`src/rtl/apb_slave_sel_ctrl_pkg.sv`:
```
// Shared bus widths and FSM encodings for the APB slave select controller.
`ifndef PADDR_WIDTH
`define PADDR_WIDTH 32
`endif
`ifndef APB_DATA_WIDTH
`define APB_DATA_WIDTH 32
`endif

package apb_slave_sel_ctrl_pkg;

  // Bus widths shared with the AHB-to-APB bridge.
  localparam int PADDR_W = `PADDR_WIDTH;
  localparam int APB_DW  = `APB_DATA_WIDTH;

  // Controller states: IDLE carries normal traffic, ABORT issues one forced
  // error beat, HOLD waits for the bridge to drop psel_en after an abort.
  typedef enum logic [1:0] {
    ST_IDLE  = 2'b00,
    ST_ABORT = 2'b01,
    ST_HOLD  = 2'b10
  } sel_state_e;

endpackage

```
`src/rtl/apb_wdt_counter.sv`:
```
// Per-transfer watchdog: counts stalled access-phase cycles and flags the
// cycle in which the limit is reached while the slave is still not ready.
module apb_wdt_counter #(
  parameter int CNT_W       = 5,
  parameter int TIMEOUT_CYC = 16
) (
  input  logic hclk,
  input  logic hreset,
  input  logic inc,
  input  logic clr,
  output logic expire
);

  localparam logic [CNT_W-1:0] TERM_CNT = CNT_W'(TIMEOUT_CYC - 1);
  localparam bit               WDT_ON   = (TIMEOUT_CYC != 0);

  logic [CNT_W-1:0] cnt_reg;
  logic             at_term;

  assign at_term = (cnt_reg == TERM_CNT);
  // A zero limit disables the watchdog entirely; the counter then never moves.
  assign expire  = WDT_ON & at_term & inc;

  // Stall counter: restarts on every completed/abandoned transfer and on expiry.
  always_ff @(posedge hclk) begin
    if (hreset || !WDT_ON) begin
      cnt_reg <= '0;
    end else if (clr || expire) begin
      cnt_reg <= '0;
    end else if (inc) begin
      cnt_reg <= cnt_reg + CNT_W'(1);
    end
  end

endmodule

```
`src/rtl/apb_slave_sel_ctrl.sv`:
```
// APB slave select controller: address decode to one-hot psel, response mux
// back to the bridge, watchdog abort of stalled slaves and a sticky abort flag.
module apb_slave_sel_ctrl
  import apb_slave_sel_ctrl_pkg::*;
#(
  parameter int NUM_SLAVES  = 4,
  parameter int SEL_LSB     = 12,
  parameter int SEL_BITS    = 2,
  parameter int TIMEOUT_CYC = 16,
  parameter int CNT_W       = 5
) (
  input  logic                         hclk,
  input  logic                         hreset,
  input  logic                         psel_en,
  input  logic                         penable,
  input  logic [PADDR_W-1:0]           paddr,
  output logic                         pready_x,
  output logic                         pslverr_x,
  output logic [APB_DW-1:0]            prdata_x,
  output logic [NUM_SLAVES-1:0]        psel,
  input  logic [NUM_SLAVES-1:0]        pready_s,
  input  logic [NUM_SLAVES-1:0]        pslverr_s,
  input  logic [NUM_SLAVES*APB_DW-1:0] prdata_s,
  output logic                         abort_sticky,
  input  logic                         abort_clr
);

  sel_state_e state_reg;
  logic       rst_gate_reg;
  logic       abort_sticky_reg;

  logic [SEL_BITS-1:0]   idx;
  logic                  hit;
  logic [NUM_SLAVES-1:0] slot_match;
  logic                  pready_sel;
  logic                  pslverr_sel;
  logic [APB_DW-1:0]     prdata_sel;

  logic live;
  logic in_idle;
  logic in_abort;
  logic access;
  logic miss_resp;
  logic wdt_inc;
  logic wdt_clr;
  logic wdt_expire;
  logic abort_set;
  logic unused_paddr;

  // Only the slot-index field of paddr matters here; the rest belongs to the slave.
  assign unused_paddr = ^paddr;

  assign idx = paddr[SEL_LSB +: SEL_BITS];
  assign hit = ({1'b0, idx} < (SEL_BITS + 1)'(NUM_SLAVES));

  // One decode line per populated slot.
  generate
    for (genvar gi = 0; gi < NUM_SLAVES; gi++) begin : g_slot
      assign slot_match[gi] = hit & (idx == SEL_BITS'(gi));
    end
  endgenerate

  assign pready_sel  = |(pready_s & slot_match);
  assign pslverr_sel = |(pslverr_s & slot_match);

  // Read-data mux as an AND-OR tree over the one-hot decode.
  always_comb begin
    prdata_sel = '0;
    for (int i = 0; i < NUM_SLAVES; i++) begin
      if (slot_match[i]) begin
        prdata_sel = prdata_sel | prdata_s[i*APB_DW +: APB_DW];
      end
    end
  end

  // Outputs stay quiet from the reset edge until the first edge after release,
  // so a transfer cut by reset never sees a select or a response.
  assign live      = ~rst_gate_reg;
  assign in_idle   = live & (state_reg == ST_IDLE);
  assign in_abort  = live & (state_reg == ST_ABORT);
  assign access    = in_idle & psel_en & penable;
  assign miss_resp = access & ~hit;

  assign psel = {NUM_SLAVES{in_idle & psel_en}} & slot_match;

  // Response to the bridge: forced error during ABORT or on a decode miss,
  // otherwise the selected slave's response during the access phase.
  always_comb begin
    pready_x  = 1'b0;
    pslverr_x = 1'b0;
    prdata_x  = '0;
    if (in_abort) begin
      pready_x  = 1'b1;
      pslverr_x = 1'b1;
    end else if (access) begin
      if (hit) begin
        pready_x  = pready_sel;
        pslverr_x = pslverr_sel;
        prdata_x  = prdata_sel;
      end else begin
        pready_x  = 1'b1;
        pslverr_x = 1'b1;
      end
    end
  end

  // A ready slave in the terminal cycle suppresses inc, so it wins over expiry.
  assign wdt_inc = access & hit & ~pready_sel;
  assign wdt_clr = ~psel_en | pready_x;

  apb_wdt_counter #(
    .CNT_W       (CNT_W),
    .TIMEOUT_CYC (TIMEOUT_CYC)
  ) u_wdt (
    .hclk   (hclk),
    .hreset (hreset),
    .inc    (wdt_inc),
    .clr    (wdt_clr),
    .expire (wdt_expire)
  );

  assign abort_set    = in_abort | miss_resp;
  assign abort_sticky = abort_sticky_reg;

  // Controller FSM, reset output gate and sticky abort flag (set beats clear).
  always_ff @(posedge hclk) begin
    if (hreset) begin
      state_reg        <= ST_IDLE;
      rst_gate_reg     <= 1'b1;
      abort_sticky_reg <= 1'b0;
    end else begin
      rst_gate_reg <= 1'b0;
      case (state_reg)
        ST_IDLE:  if (wdt_expire) state_reg <= ST_ABORT;
        ST_ABORT: state_reg <= ST_HOLD;
        ST_HOLD:  if (!psel_en) state_reg <= ST_IDLE;
        default:  state_reg <= ST_IDLE;
      endcase
      if (abort_set) begin
        abort_sticky_reg <= 1'b1;
      end else if (abort_clr) begin
        abort_sticky_reg <= 1'b0;
      end
    end
  end

endmodule

```
`config.mk`:
```
export PLATFORM = ihp-sg13g2
export DESIGN_NAME = apb_slave_sel_ctrl
export DESIGN_NICKNAME = d
export VERILOG_FILES = /design/src/rtl/apb_slave_sel_ctrl_pkg.sv /design/src/rtl/apb_wdt_counter.sv /design/src/rtl/apb_slave_sel_ctrl.sv
export SDC_FILE = /design/constraint.sdc
export NUM_CORES = 1
export LEC_CHECK = 0
export BUFFER_PORTS_ARGS = -buffer_cell sg13g2_buf_4
export CAP_MARGIN = 10
export CORE_MARGIN = 18
export CORE_UTILIZATION = 36
export CTS_BUF_LIST = sg13g2_buf_8 sg13g2_buf_16
export CTS_CLUSTER_DIAMETER = 60
export DETAILED_ROUTE_END_ITERATION = 8
export GPL_TIMING_DRIVEN = 0
export PLACE_DENSITY = 0.92
export SYNTH_ARGS = -nofsm -noshare
export SYNTH_HDL_FRONTEND = slang
export SYNTH_SLANG_ARGS = --single-unit
```
`constraint.sdc`:
```
create_clock -name hclk -period 1.5 [get_ports hclk]
set_input_delay 0.3 -clock hclk [delete_from_list [all_inputs] [get_ports hclk]]
set_output_delay 0.3 -clock hclk [all_outputs]
set_load 0.1 [all_outputs]
```
`ihp-sg13g2_excerpts/config.mk`:
```
# From ihp-sg13g2/config.mk (excerpt)
# A value set with ?= is a default, which the design's own settings replace.
export DONT_USE_CELLS += \
sg13g2_lgcp_1 \
sg13g2_sighold \
sg13g2_slgcp_1 \
sg13g2_dfrbp_2
export IO_PLACER_V ?= Metal2
export IO_PLACER_H ?= Metal3
export CORE_MARGIN ?= 17.5
export PLACE_DENSITY ?= 0.65
export MIN_ROUTING_LAYER    ?= Metal2
export MAX_ROUTING_LAYER    ?= Metal5
```
`ihp-sg13g2_excerpts/tech.lef`:
```
# From ihp-sg13g2/lef/sg13g2_tech.lef (excerpt)
LAYER Metal1
  TYPE ROUTING ;
  DIRECTION HORIZONTAL ;
  PITCH 0.42 ;
  WIDTH 0.16 ;
END Metal1
LAYER Metal2
  TYPE ROUTING ;
  DIRECTION VERTICAL ;
  PITCH 0.48 ;
  WIDTH 0.20 ;
END Metal2
LAYER Metal3
  TYPE ROUTING ;
  DIRECTION HORIZONTAL ;
  PITCH 0.42 ;
  WIDTH 0.20 ;
END Metal3
LAYER Metal4
  TYPE ROUTING ;
  DIRECTION VERTICAL ;
  PITCH 0.48 ;
  WIDTH 0.20 ;
END Metal4
LAYER Metal5
  TYPE ROUTING ;
  DIRECTION HORIZONTAL ;
  PITCH 0.42 ;
  WIDTH 0.20 ;
END Metal5
# From ihp-sg13g2/lef/sg13g2_stdcell.lef (excerpt)
SITE CoreSite
  CLASS CORE ;
  SIZE 0.48 BY 3.78 ;
END CoreSite
```
`ihp-sg13g2_excerpts/setRC.tcl`:
```
# From ihp-sg13g2/setRC.tcl (excerpt)
# Resistance in kohm and capacitance in pF, per um of wire. Final timing uses extracted values instead.
set_layer_rc -layer Metal2 -resistance 2.53519E-03 -capacitance 1.69121E-04
set_layer_rc -layer Metal3 -resistance 1.54329E-03 -capacitance 1.82832E-04
set_layer_rc -layer Metal4 -resistance 6.31424E-04 -capacitance 1.66454E-04
set_layer_rc -layer Metal5 -resistance 6.84051E-04 -capacitance 8.57431E-05
set_wire_rc -signal -resistance 2.07259E-03 -capacitance 1.73072E-04
set_wire_rc -clock -resistance 2.48603E-03 -capacitance 1.44812E-04
```
`ihp-sg13g2_excerpts/cells.lib`:
```
/* An excerpt, not the whole library; the values are those that the flow read. It holds, for a
   selection of cell families, the type with the most instances after synthesis of run 1. Some cells
   of the worst setup path after synthesis of run 1 are included. Some of that path's arcs have
   their delay table, with only the index points near the path's slews and loads. Everything else is
   left out. */
/* ihp-sg13g2/lib/sg13g2_stdcell_typ_1p20V_25C.lib */
library (sg13g2_stdcell_typ_1p20V_25C) {
  delay_model : table_lookup;
  capacitive_load_unit (1,pf);
  leakage_power_unit : "1pW";
  time_unit : "1ns";
  voltage_unit : "1V";
  input_threshold_pct_fall : 50;
  input_threshold_pct_rise : 50;
  nom_temperature : 25;
  nom_voltage : 1.2;
  output_threshold_pct_fall : 50;
  output_threshold_pct_rise : 50;
  slew_lower_threshold_pct_fall : 20;
  slew_lower_threshold_pct_rise : 20;
  slew_upper_threshold_pct_fall : 80;
  slew_upper_threshold_pct_rise : 80;
  operating_conditions (sg13g2_stdcell_typ_1p20V_25C) {
    process : 1;
    temperature : 25;
    voltage : 1.2;
  }
  lu_table_template (TIMING_DELAY_7x7ds1) {
    variable_1 : input_net_transition;
    variable_2 : total_output_net_capacitance;
  }
  cell (sg13g2_a21oi_1) {
    area : 9.072;
    cell_leakage_power : 114.477;
    pin (Y) {
      direction : "output";
      function : "!((A1*A2)+B1)";
      max_capacitance : 0.3;
    }
    pin (A1) {
      direction : "input";
      capacitance : 0.00301392;
    }
    pin (A2) {
      direction : "input";
      capacitance : 0.00304949;
    }
    pin (B1) {
      direction : "input";
      capacitance : 0.00287829;
    }
  }
  cell (sg13g2_buf_1) {
    area : 7.2576;
    cell_leakage_power : 110.317;
    pin (X) {
      direction : "output";
      function : "A";
      max_capacitance : 0.3;
      timing () {
        related_pin : "A";
        timing_sense : positive_unate;
        timing_type : combinational;
        cell_rise (TIMING_DELAY_7x7ds1) {
          index_1 ("0.0186, 0.0966");
          index_2 ("0.0234, 0.039, 0.0648");
          values ( \
            "0.115315, 0.158891, 0.230819", \
            "0.149228, 0.192875, 0.26469" \
          );
        }
      }
    }
    pin (A) {
      direction : "input";
      capacitance : 0.00226339;
    }
  }
  cell (sg13g2_buf_16) {
    area : 45.36;
    pin (X) {
      direction : "output";
      function : "A";
      max_capacitance : 4.8;
      timing () {
        related_pin : "A";
        timing_sense : positive_unate;
        timing_type : combinational;
        cell_rise (TIMING_DELAY_7x7ds1) {
          index_1 ("0.0186, 0.0966");
          index_2 ("0.001, 0.3744");
          values ( \
            "0.0559696, 0.129942", \
            "0.09361, 0.168776" \
          );
        }
      }
    }
    pin (A) {
      direction : "input";
      capacitance : 0.0170499;
    }
  }
  cell (sg13g2_dfrbpq_1) {
    area : 48.9888;
    cell_leakage_power : 510.516;
    pin (Q) {
      direction : "output";
      function : "IQ";
      max_capacitance : 0.3;
    }
    pin (CLK) {
      direction : "input";
      capacitance : 0.00276968;
    }
    pin (D) {
      direction : "input";
      capacitance : 0.00141962;
    }
    pin (RESET_B) {
      direction : "input";
      capacitance : 0.00508666;
    }
    ff (IQ,IQN) {
      clear : "RESET_B'";
      clocked_on : "CLK";
      next_state : "D";
    }
  }
  cell (sg13g2_inv_1) {
    area : 5.4432;
    pin (Y) {
      direction : "output";
      function : "!(A)";
      max_capacitance : 0.3;
      timing () {
        related_pin : "A";
        timing_sense : negative_unate;
        timing_type : combinational;
        cell_fall (TIMING_DELAY_7x7ds1) {
          index_1 ("0.174, 0.3294");
          index_2 ("0.001, 0.0234, 0.039");
          values ( \
            "0.0504068, 0.151895, 0.196172", \
            "0.0639681, 0.20284, 0.259958" \
          );
        }
      }
    }
    pin (A) {
      direction : "input";
      capacitance : 0.00286745;
    }
  }
  cell (sg13g2_mux4_1) {
    area : 38.1024;
    cell_leakage_power : 464.975;
    pin (X) {
      direction : "output";
      function : "(A0*(!S0*!S1))+(A1*(S0*!S1))+(A2*(!S0*S1))+(A3*(S0*S1))";
      max_capacitance : 0.3;
    }
    pin (A0) {
      direction : "input";
      capacitance : 0.0027824;
    }
    pin (A1) {
      direction : "input";
      capacitance : 0.00275974;
    }
    pin (A2) {
      direction : "input";
      capacitance : 0.00278105;
    }
    pin (A3) {
      direction : "input";
      capacitance : 0.00284281;
    }
    pin (S0) {
      direction : "input";
      capacitance : 0.00824878;
    }
    pin (S1) {
      direction : "input";
      capacitance : 0.00501805;
    }
  }
  cell (sg13g2_nor2b_1) {
    area : 9.072;
    cell_leakage_power : 130.258;
    pin (Y) {
      direction : "output";
      function : "!(A+!B_N)";
      max_capacitance : 0.3;
    }
    pin (A) {
      direction : "input";
      capacitance : 0.00292348;
    }
    pin (B_N) {
      direction : "input";
      capacitance : 0.00226593;
    }
  }
  cell (sg13g2_nor3_1) {
    area : 9.072;
    pin (Y) {
      direction : "output";
      function : "!(A+B+C)";
      max_capacitance : 0.3;
      timing () {
        related_pin : "A";
        timing_sense : negative_unate;
        timing_type : combinational;
        cell_rise (TIMING_DELAY_7x7ds1) {
          index_1 ("0.0186, 0.0966, 0.174");
          index_2 ("0.0648, 0.108, 0.18");
          values ( \
            "0.637529, 1.01487, 1.64369", \
            "0.666129, 1.04405, 1.67329", \
            "0.68812, 1.06613, 1.6956" \
          );
        }
      }
    }
    pin (A) {
      direction : "input";
      capacitance : 0.00301098;
    }
    pin (B) {
      direction : "input";
      capacitance : 0.00302226;
    }
    pin (C) {
      direction : "input";
      capacitance : 0.00289876;
    }
  }
}
```
**Cells and area after synthesis of run 1, for the excerpt's cell types**

Instances and area:

| library cell | count | area (um^2) |
|---|---|---|
| mux4_1 | 34 | 1295.5 |
| nor2b_1 | 33 | 299.4 |
| dfrbpq_1 | 9 | 440.9 |
| a21oi_1 | 8 | 72.6 |
| buf_1 | 7 | 50.8 |
| inv_1 | 6 | 32.7 |
| nor3_1 | 4 | 36.3 |
| buf_16 | 1 | 45.4 |
| types not in the excerpt (14) | 34 | 341.1 |
| all cells | 136 | 2614.6 |

**Worst setup path after synthesis of run 1, arc by arc**

OpenSTA, ideal clock, no wires.

- Kind: in2out
- Arrival at the input port: 0.3000 ns

Arcs:

| library cell | timing arc | edge in and out | input slew (ns) | fanout | load (pF) | cell delay (ns) | output arrival (ns) |
|---|---|---|---|---|---|---|---|
| buf_16 | A -> X | rise -> rise | 0.0000 | 10 | 0.0472 | 0.0561 | 0.3561 |
| buf_1 | A -> X | rise -> rise | 0.0248 | 10 | 0.0444 | 0.1767 | 0.5328 |
| inv_1 | A -> Y | rise -> fall | 0.1885 | 2 | 0.0061 | 0.0757 | 0.6085 |
| nor3_1 | A -> Y | fall -> rise | 0.0546 | 1 | 0.1000 | 0.9584 | 1.5669 |

- Data arrival time: 1.5669 ns
- Required time: 1.2000 ns
- Slack: -0.3669 ns

==> summary.txt, run 1 <==
Timing
  • Slew headroom: roughly 90%
  • Min Clock Period, post-route: between 1 and 1.5 ns
  • Max-fanout violation count: 0
  • RSZ-0062 raised after global routing: true
  • Final hold vios: 0
  • Clk_skew: roughly 0.0012 ns
  • Final period util: 100%
  • Final setup violation count: 0
  • Worst Slack Setup Final: 0.000204 ns
  • Max-slew violations: 0
  • Fmax: roughly 0.67 GHz
  • WHS: about 0.28 ns
  • Worst Tran Pin Value: approximately 0.26 ns

Power
  • Leakage: ~150 nW
  • Switching share of power: roughly 29%
  • Logic pwr share: a little under three fifths
  • Pwr Density: around 200 mW/mm^2
  • Sw Pwr: between 0.3 and 0.4 mW
  • Int Pwr: slightly above 0.9 mW
  • Sequential share of power: around a quarter
  • Peak supply drop: around 2200 uV
  • Clock power frac: between 15 and 20%

Clock network
  • Hold-fix buffers, CTS: 0
  • CTS tree: done
  • Clock tree buffer depth: 2
  • CTS Buf Count: 3
  • Clock Sink Count: 9
  • CTS Root Cell: buf_8
  • Clock Latency Late Sink: between 0.1 and 0.15 ns
  • H-tree levels: 1
  • Clock slew at reported path FFs: approximately 0.030 ns

Die
  • CORE AREA: a little over 0.007 sq mm
  • Die area: 0.0147 sq mm
  • Row cnt: 22
  • Die width: 121 um
  • Height of the die: between 100 and 150 um
  • Ports: around 210
  • Initial Util: between 30% and 40%
  • N_taps: 0

Yosys
  • Seq/Total Area, Yosys: between 10% and 20%
  • Simple-gate share of the synthesized area: 22.1%
  • Synth warn: 1
  • Post-Synthesis Cell Area: 0.00261 sq mm
  • Mux cell area share after synthesis: 49.5%
  • Combinational family with the most area after synthesis: multiplexers
  • Mapped Cells: 136
  • Count of cell types in the netlist: 22
  • Xor/xnor cell area share of the yosys netlist: 0%
  • Main synth FF type: dfrbpq_1
  • #FFs+latches synth: 9
  • Compound-Gate Fraction of Synth Area: around 4.5%
  • Syn avg cell area: roughly 19 sq um

Global route
  • Number of global-route vias before repair: 2385
  • Initial antenna violation count: 0
  • Overall Global Routing Usage: 14.7%
  • Global-route wire length before repair: about 22 mm
  • Largest net degree at the start of global routing: 9
  • Total gr overflow: 0

Drt
  • Routed wl Metal3: between 7 and 8 mm
  • Vias: around 2400
  • Metal4 Wirelength: 1.67 mm
  • DRC: 0
  • Via density: ~6.9
  • Drt first pass iters: 4
  • DRT iter0 DRCs: about 200
  • Routed wire per std cell: between 50 and 60 um
  • Max Used Layer: Metal5
  • ANT nets after route: 0
  • Total Wirelength: approximately 18 mm
  • DRT Metal2 WL: 8.45 mm

Setup path
  • Crit end category: output port
  • Critical path's top delay family: buffers and inverters
  • CP max stage delay: roughly 0.14 ns
  • Crit-path cells: buf_16 > nor2b_2 > nand3_1 > buf_2 > buf_8 > buf_16 > buf_16 > nor2b_2 > buf_8
  • Setup crit start kind: input port
  • Worst path arrival time: roughly 1.2 ns
  • Critical Path Most Common Cell: buf_16
  • Worst EP required: 1.20 ns
  • Largest fanout on the critical path: 8
  • WS Path Type: in2out
  • Stages on worst setup path: 9
  • Slowest cell on the critical path: nand3_1
  • Reg2Reg Depth: 4
  • Buf+Inv Stages, Crit Path: 6

Hold path
  • Hold crit path type: in2reg
  • Hold depth: 1

Placed design
  • RePlAce Congestion: 0.674
  • DP Worst Slack: -0.599 ns
  • Port bufs: between 150 and 200
  • Hpwl dp: approximately 12 mm

Final layout
  • Final Net Count: 525
  • Ratio of cells with drive above 1 in the final layout: between 60% and 70%
  • FILL cells: roughly 160
  • Max reg flops: 5
  • Antenna cells: 0
  • Syn-to-layout area delta: 142%

Status
  • Status: finished, final reports clean

Flow run
  • Max_cap viols: 0
## timing repair
| item | 4_1_cts | 5_1_grt |
|---|---|---|
| endpoints found under the setup margin | 36 | 32 |
| setup buffers | 3 | 9 |
| resized for setup | 59 | 25 |
| hold endpoints to repair | 0 | 0 |
| pin swaps | 1 | 1 |
## per-stage QoR
stage	setup TNS, ns	util [%]	std cells	power [mW]	area [sq um]
3_5_place_dp	-14.64	77.6	335	0.945	5480
6_report	0	89.4	351	1.30	6320
2_1_floorplan	-2.30	-	144	0.670	2800
5_1_grt	-0.223	89.4	351	1.33	6320
4_1_cts	-0.0172	84.3	342	1.21	5960
3_3_place_gp	-1.61	76.4	323	0.920	5400
## power by group through the flow
stage                     Combinational [mW]  Clock, mW  Sequential [mW]
final                                  0.745      0.226            0.327
after global routing                   0.762      0.237            0.327
after CTS                              0.661      0.222            0.327
after detailed placement               0.616          0            0.330
after global placement                 0.591          0            0.330
after floorplan                        0.340          0            0.329
## final timing paths
kind	start	to	slack, ns
worst min-delay path	hreset	rst_gate_reg	0.28
worst max-delay path	psel_en	prdata_x[17]	0.0002
worst min register to register	u_wdt.cnt_reg[4]	u_wdt.cnt_reg[4]	0.30
worst max register to register	state_reg[1]	u_wdt.cnt_reg[2]	0.43
## layout by cell type, fill, tap and decap left out, types with 7 or more instances in the layout
cell type | netlist | routed
dfrbpq_1 | 9 | 9
inv_1 | 6 | 7
buf_16 | 1 | 9
mux4_1 | 34 | 34
tiehi | 1 | 9
buf_4 | 2 | 158
a21oi_1 | 8 | 8
buf_8 | 0 | 35
nor2b_2 | 0 | 29
buf_1 | 7 | 12
## cell families (layout without fill, tap and decap cells)
| logic type | after synthesis | after routing |
|---|---|---|
| AOI/OAI and AO/OA | 13 | 13 |
| DFF | 9 | 9 |
| buffers and inverters | 18 | 225 |
| muxes | 34 | 34 |
| and+or+nand+nor | 61 | 61 |
| other | 1 | 9 |
## synthesized netlist by cell type, types with 4 or more instances
library cell / n / area share (%)
mux4_1: 34 / 50
nor2b_1: 33 / 11
dfrbpq_1: 9 / 17
a21oi_1: 8 / 2.8
buf_1: 7 / 1.9
inv_1: 6 / 1.2
nor2_1: 6 / 1.7
o21ai_1: 5 / 1.7
nand2b_1: 4 / 1.4
nand3b_1: 4 / 1.9
nor3_1: 4 / 1.4
## final cells by class
class                      instances  area [sq um]  area share, %
buffer                            12           250           3.96
clock buffer                       3          70.8           1.12
clock inverter                     1          5.44         0.0862
inverter                           6          32.7          0.517
multi-input combinational        108          2120           33.6
sequential                         9           441           6.98
tie                                9          65.3           1.03
timing repair buffer             203          3330           52.7
## per-layer routing
layer,global-route usage [%],vias up
Metal1,-,991
Metal4,2.21,2
Metal5,0,-
Metal2,34.7,1219
Metal3,23.4,206
## worst register-to-register path: stages, from the launching register on
cell      delay [ns]
dfrbpq_1        0.20
or2_1           0.16
nor4_2          0.27
nand4_1         0.19
a21oi_1         0.11
Power figures use the tool's default switching activity.
==> inputs of run 2 (changes only) <==
--- a/config.mk
+++ b/config.mk
@@ -10,3 +10,3 @@
 export CORE_MARGIN = 18
-export CORE_UTILIZATION = 36
+export CORE_UTILIZATION = 32
 export CTS_BUF_LIST = sg13g2_buf_8 sg13g2_buf_16
@@ -15,3 +15,3 @@
 export GPL_TIMING_DRIVEN = 0
-export PLACE_DENSITY = 0.92
+export PLACE_DENSITY = 0.87
 export SYNTH_ARGS = -nofsm -noshare
==> constraint.sdc (replaced) <==
create_clock -name hclk -period 1.28 [get_ports hclk]
set_input_delay 0.32 -clock hclk [delete_from_list [all_inputs] [get_ports hclk]]
set_output_delay 0.32 -clock hclk [all_outputs]
set_load 0.1 [all_outputs]
==> run 2 against run 1 <==
The flow now finishes with violations (negative setup slack). Utilization down 1.0 points. Critical path depth stayed put. Non-clock buffer count up 12. Die area grew 8.7%. Design area rose by 9.2%. Via count decreased by 11%. Register-to-register slack worse by 0.32 ns. Clock power up 12%. First-iteration DRC count is 27% lower. Sequential power increased by 17%. Clock skew hardly changed. Count of clock-buffer cells in the layout is the same. Largest power group unchanged.
==> summary.txt, run 2 (synthesis gave the netlist of run 1 again) <==
Status
  • Status: finished with violations
  • Failing checks: negative setup slack

Clock network
  • Clock tree buffer depth: 2
  • CTS Root Cell: buf_8
  • Clock Sink Count: 9
  • Clock slew at reported path FFs: 0.02 ns
  • CTS Buf Count: 3
  • Clock Latency Late Sink: 0.12 ns
  • H-tree levels: 1
  • Hold-fix buffers, CTS: 0
  • CTS tree: done

Final layout
  • Layout Utilization: roughly 88%
  • Most frequent cells in the layout: buf_4 (142), buf_8 (50), mux4_1 (34)
  • Antenna cells: 0
  • Final Net Count: ~540
  • Fin cells: roughly 360
  • Most common cell after layout, fill and taps aside: buf_4
  • Max reg flops: 5
  • Syn-to-layout area delta: 164%
  • Ratio of cells with drive above 1 in the final layout: between 70% and 80%

Drt
  • Max Used Layer: Metal5
  • Vias: 2143
  • Routed wl Metal3: 5.91 mm
  • DRC: 0
  • DRT iter0 DRCs: 149
  • Via density: a little under 6
  • Drt first pass iters: 4
  • DRT Metal2 WL: ~8.1 mm
  • ANT nets after route: 0
  • Metal4 Wirelength: roughly 860 um
  • Routed wire per std cell: about 40 um
  • Total Wirelength: 14.9 mm

Die
  • Initial Util: between 30% and 40%
  • CORE AREA: between 0.007 and 0.008 sq mm
  • Die area: 0.0160 sq mm
  • Height of the die: ~130 um
  • Row cnt: 23
  • N_taps: 0
  • Ports: about 210
  • Die width: 126 um

Timing
  • Fmax: between 0.6 and 0.7 GHz
  • Final hold vios: 0
  • Worst Slack Setup Final: -0.250 ns
  • Clk_skew: ~0.0013 ns
  • Final period util: 120%
  • Worst Tran Pin Value: roughly 0.21 ns
  • Max-fanout violation count: 0
  • Max-slew violations: 0
  • Min Clock Period, post-route: 1.53 ns
  • Final setup violation count: 37
  • Slew headroom: about nine tenths
  • RSZ-0062 raised after global routing: true

Global route
  • Overall Global Routing Usage: a little under an eighth
  • Initial antenna violation count: 0
  • Largest net degree at the start of global routing: 9
  • Number of global-route vias before repair: ~2200
  • Total gr overflow: 0
  • Global-route wire length before repair: roughly 20 mm

Power
  • Peak supply drop: around 4500 uV
  • Pwr Density: 225 mW/mm^2
  • Pwr Total: 1.55 mW
  • Leakage: approximately 180 nW

Setup path
  • Setup crit start kind: input port
  • Worst path arrival time: about 1.2 ns
  • CP max stage delay: 0.14 ns
  • Critical path's top delay family: buffers and inverters
  • WS Path Type: in2out
  • Largest fanout on the critical path: 8
  • Buf+Inv Stages, Crit Path: 6
  • Crit end category: output port
  • Slowest cell on the critical path: buf_2
  • Worst EP required: between 0.9 and 1 ns
  • Crit-path cells: buf_16 > nor2b_2 > nand3_1 > buf_2 > buf_16 > buf_16 > buf_16 > nor2b_2 > buf_8
  • Critical Path Most Common Cell: buf_16

Placed design
  • Port bufs: around 180
  • Hpwl dp: roughly 11 mm
  • RePlAce Congestion: ~0.64
  • Placed cells: around 340

Hold path
  • Hold crit path type: in2reg

Flow run
  • Max_cap viols: 0
## run 2: cell types whose count changed in the layout (fill, tap and decap cells not counted), sizes merged
cell	delta
buf	+12
## run 2: metal layers
metal	GRT usage, %	vias to the layer above
Metal1	-	1015
Metal2	32.6	1021
Metal3	16.4	105
Metal4	0.180	2
Metal5	0	-
## run 2: report_power, final
part | internal, mW | switching, mW
registers | 0.382 | 0.00166
logic | 0.590 | 0.322
clock network | 0.175 | 0.0792
total | 1.15 | 0.403
## run 2: path summary, 6_finish.rpt
path	from	end	slack, ns	cells past startpoint
setup / recovery	psel_en	prdata_x[15]	-0.25	9
hold / removal	hreset	rst_gate_reg	0.31	1
setup reg to reg	state_reg[0]	u_wdt.cnt_reg[2]	0.11	9
hold reg to reg	u_wdt.cnt_reg[3]	state_reg[0]	0.32	1
## run 2: area by class of cell
type                    instances  area, sq um
plain buffers                  11          425
clock buffers                   3         70.8
clock inverters                 1         5.44
fillers                       201          907
inverters                       6         34.5
multi-input cells             108         2140
flip-flops and latches          9          441
tie cells                       9         65.3
repair buffers                216         3720
## run 2: repair_timing
| item | CTS | global route |
|---|---|---|
| resized for setup | 99 | 14 |
| endpoints found under the setup margin | 38 | 42 |
| setup buffers | 24 | 14 |
| pin swaps | 9 | 9 |
## run 2: stage by stage
stage / hold slack, ns / area [sq um] / worst slack, ns / setup TNS (ns)
after floorplan: 0.255 / 3000 / -0.474 / -5.85
final: 0.308 / 6900 / -0.250 / -7.60
after global routing: 0.301 / 6900 / -0.295 / -9.10
after detailed placement: 0.276 / 5680 / -0.872 / -26.55
after global placement: 0.271 / 5590 / -0.242 / -6.76
after CTS: 0.284 / 6800 / -0.150 / -4.28
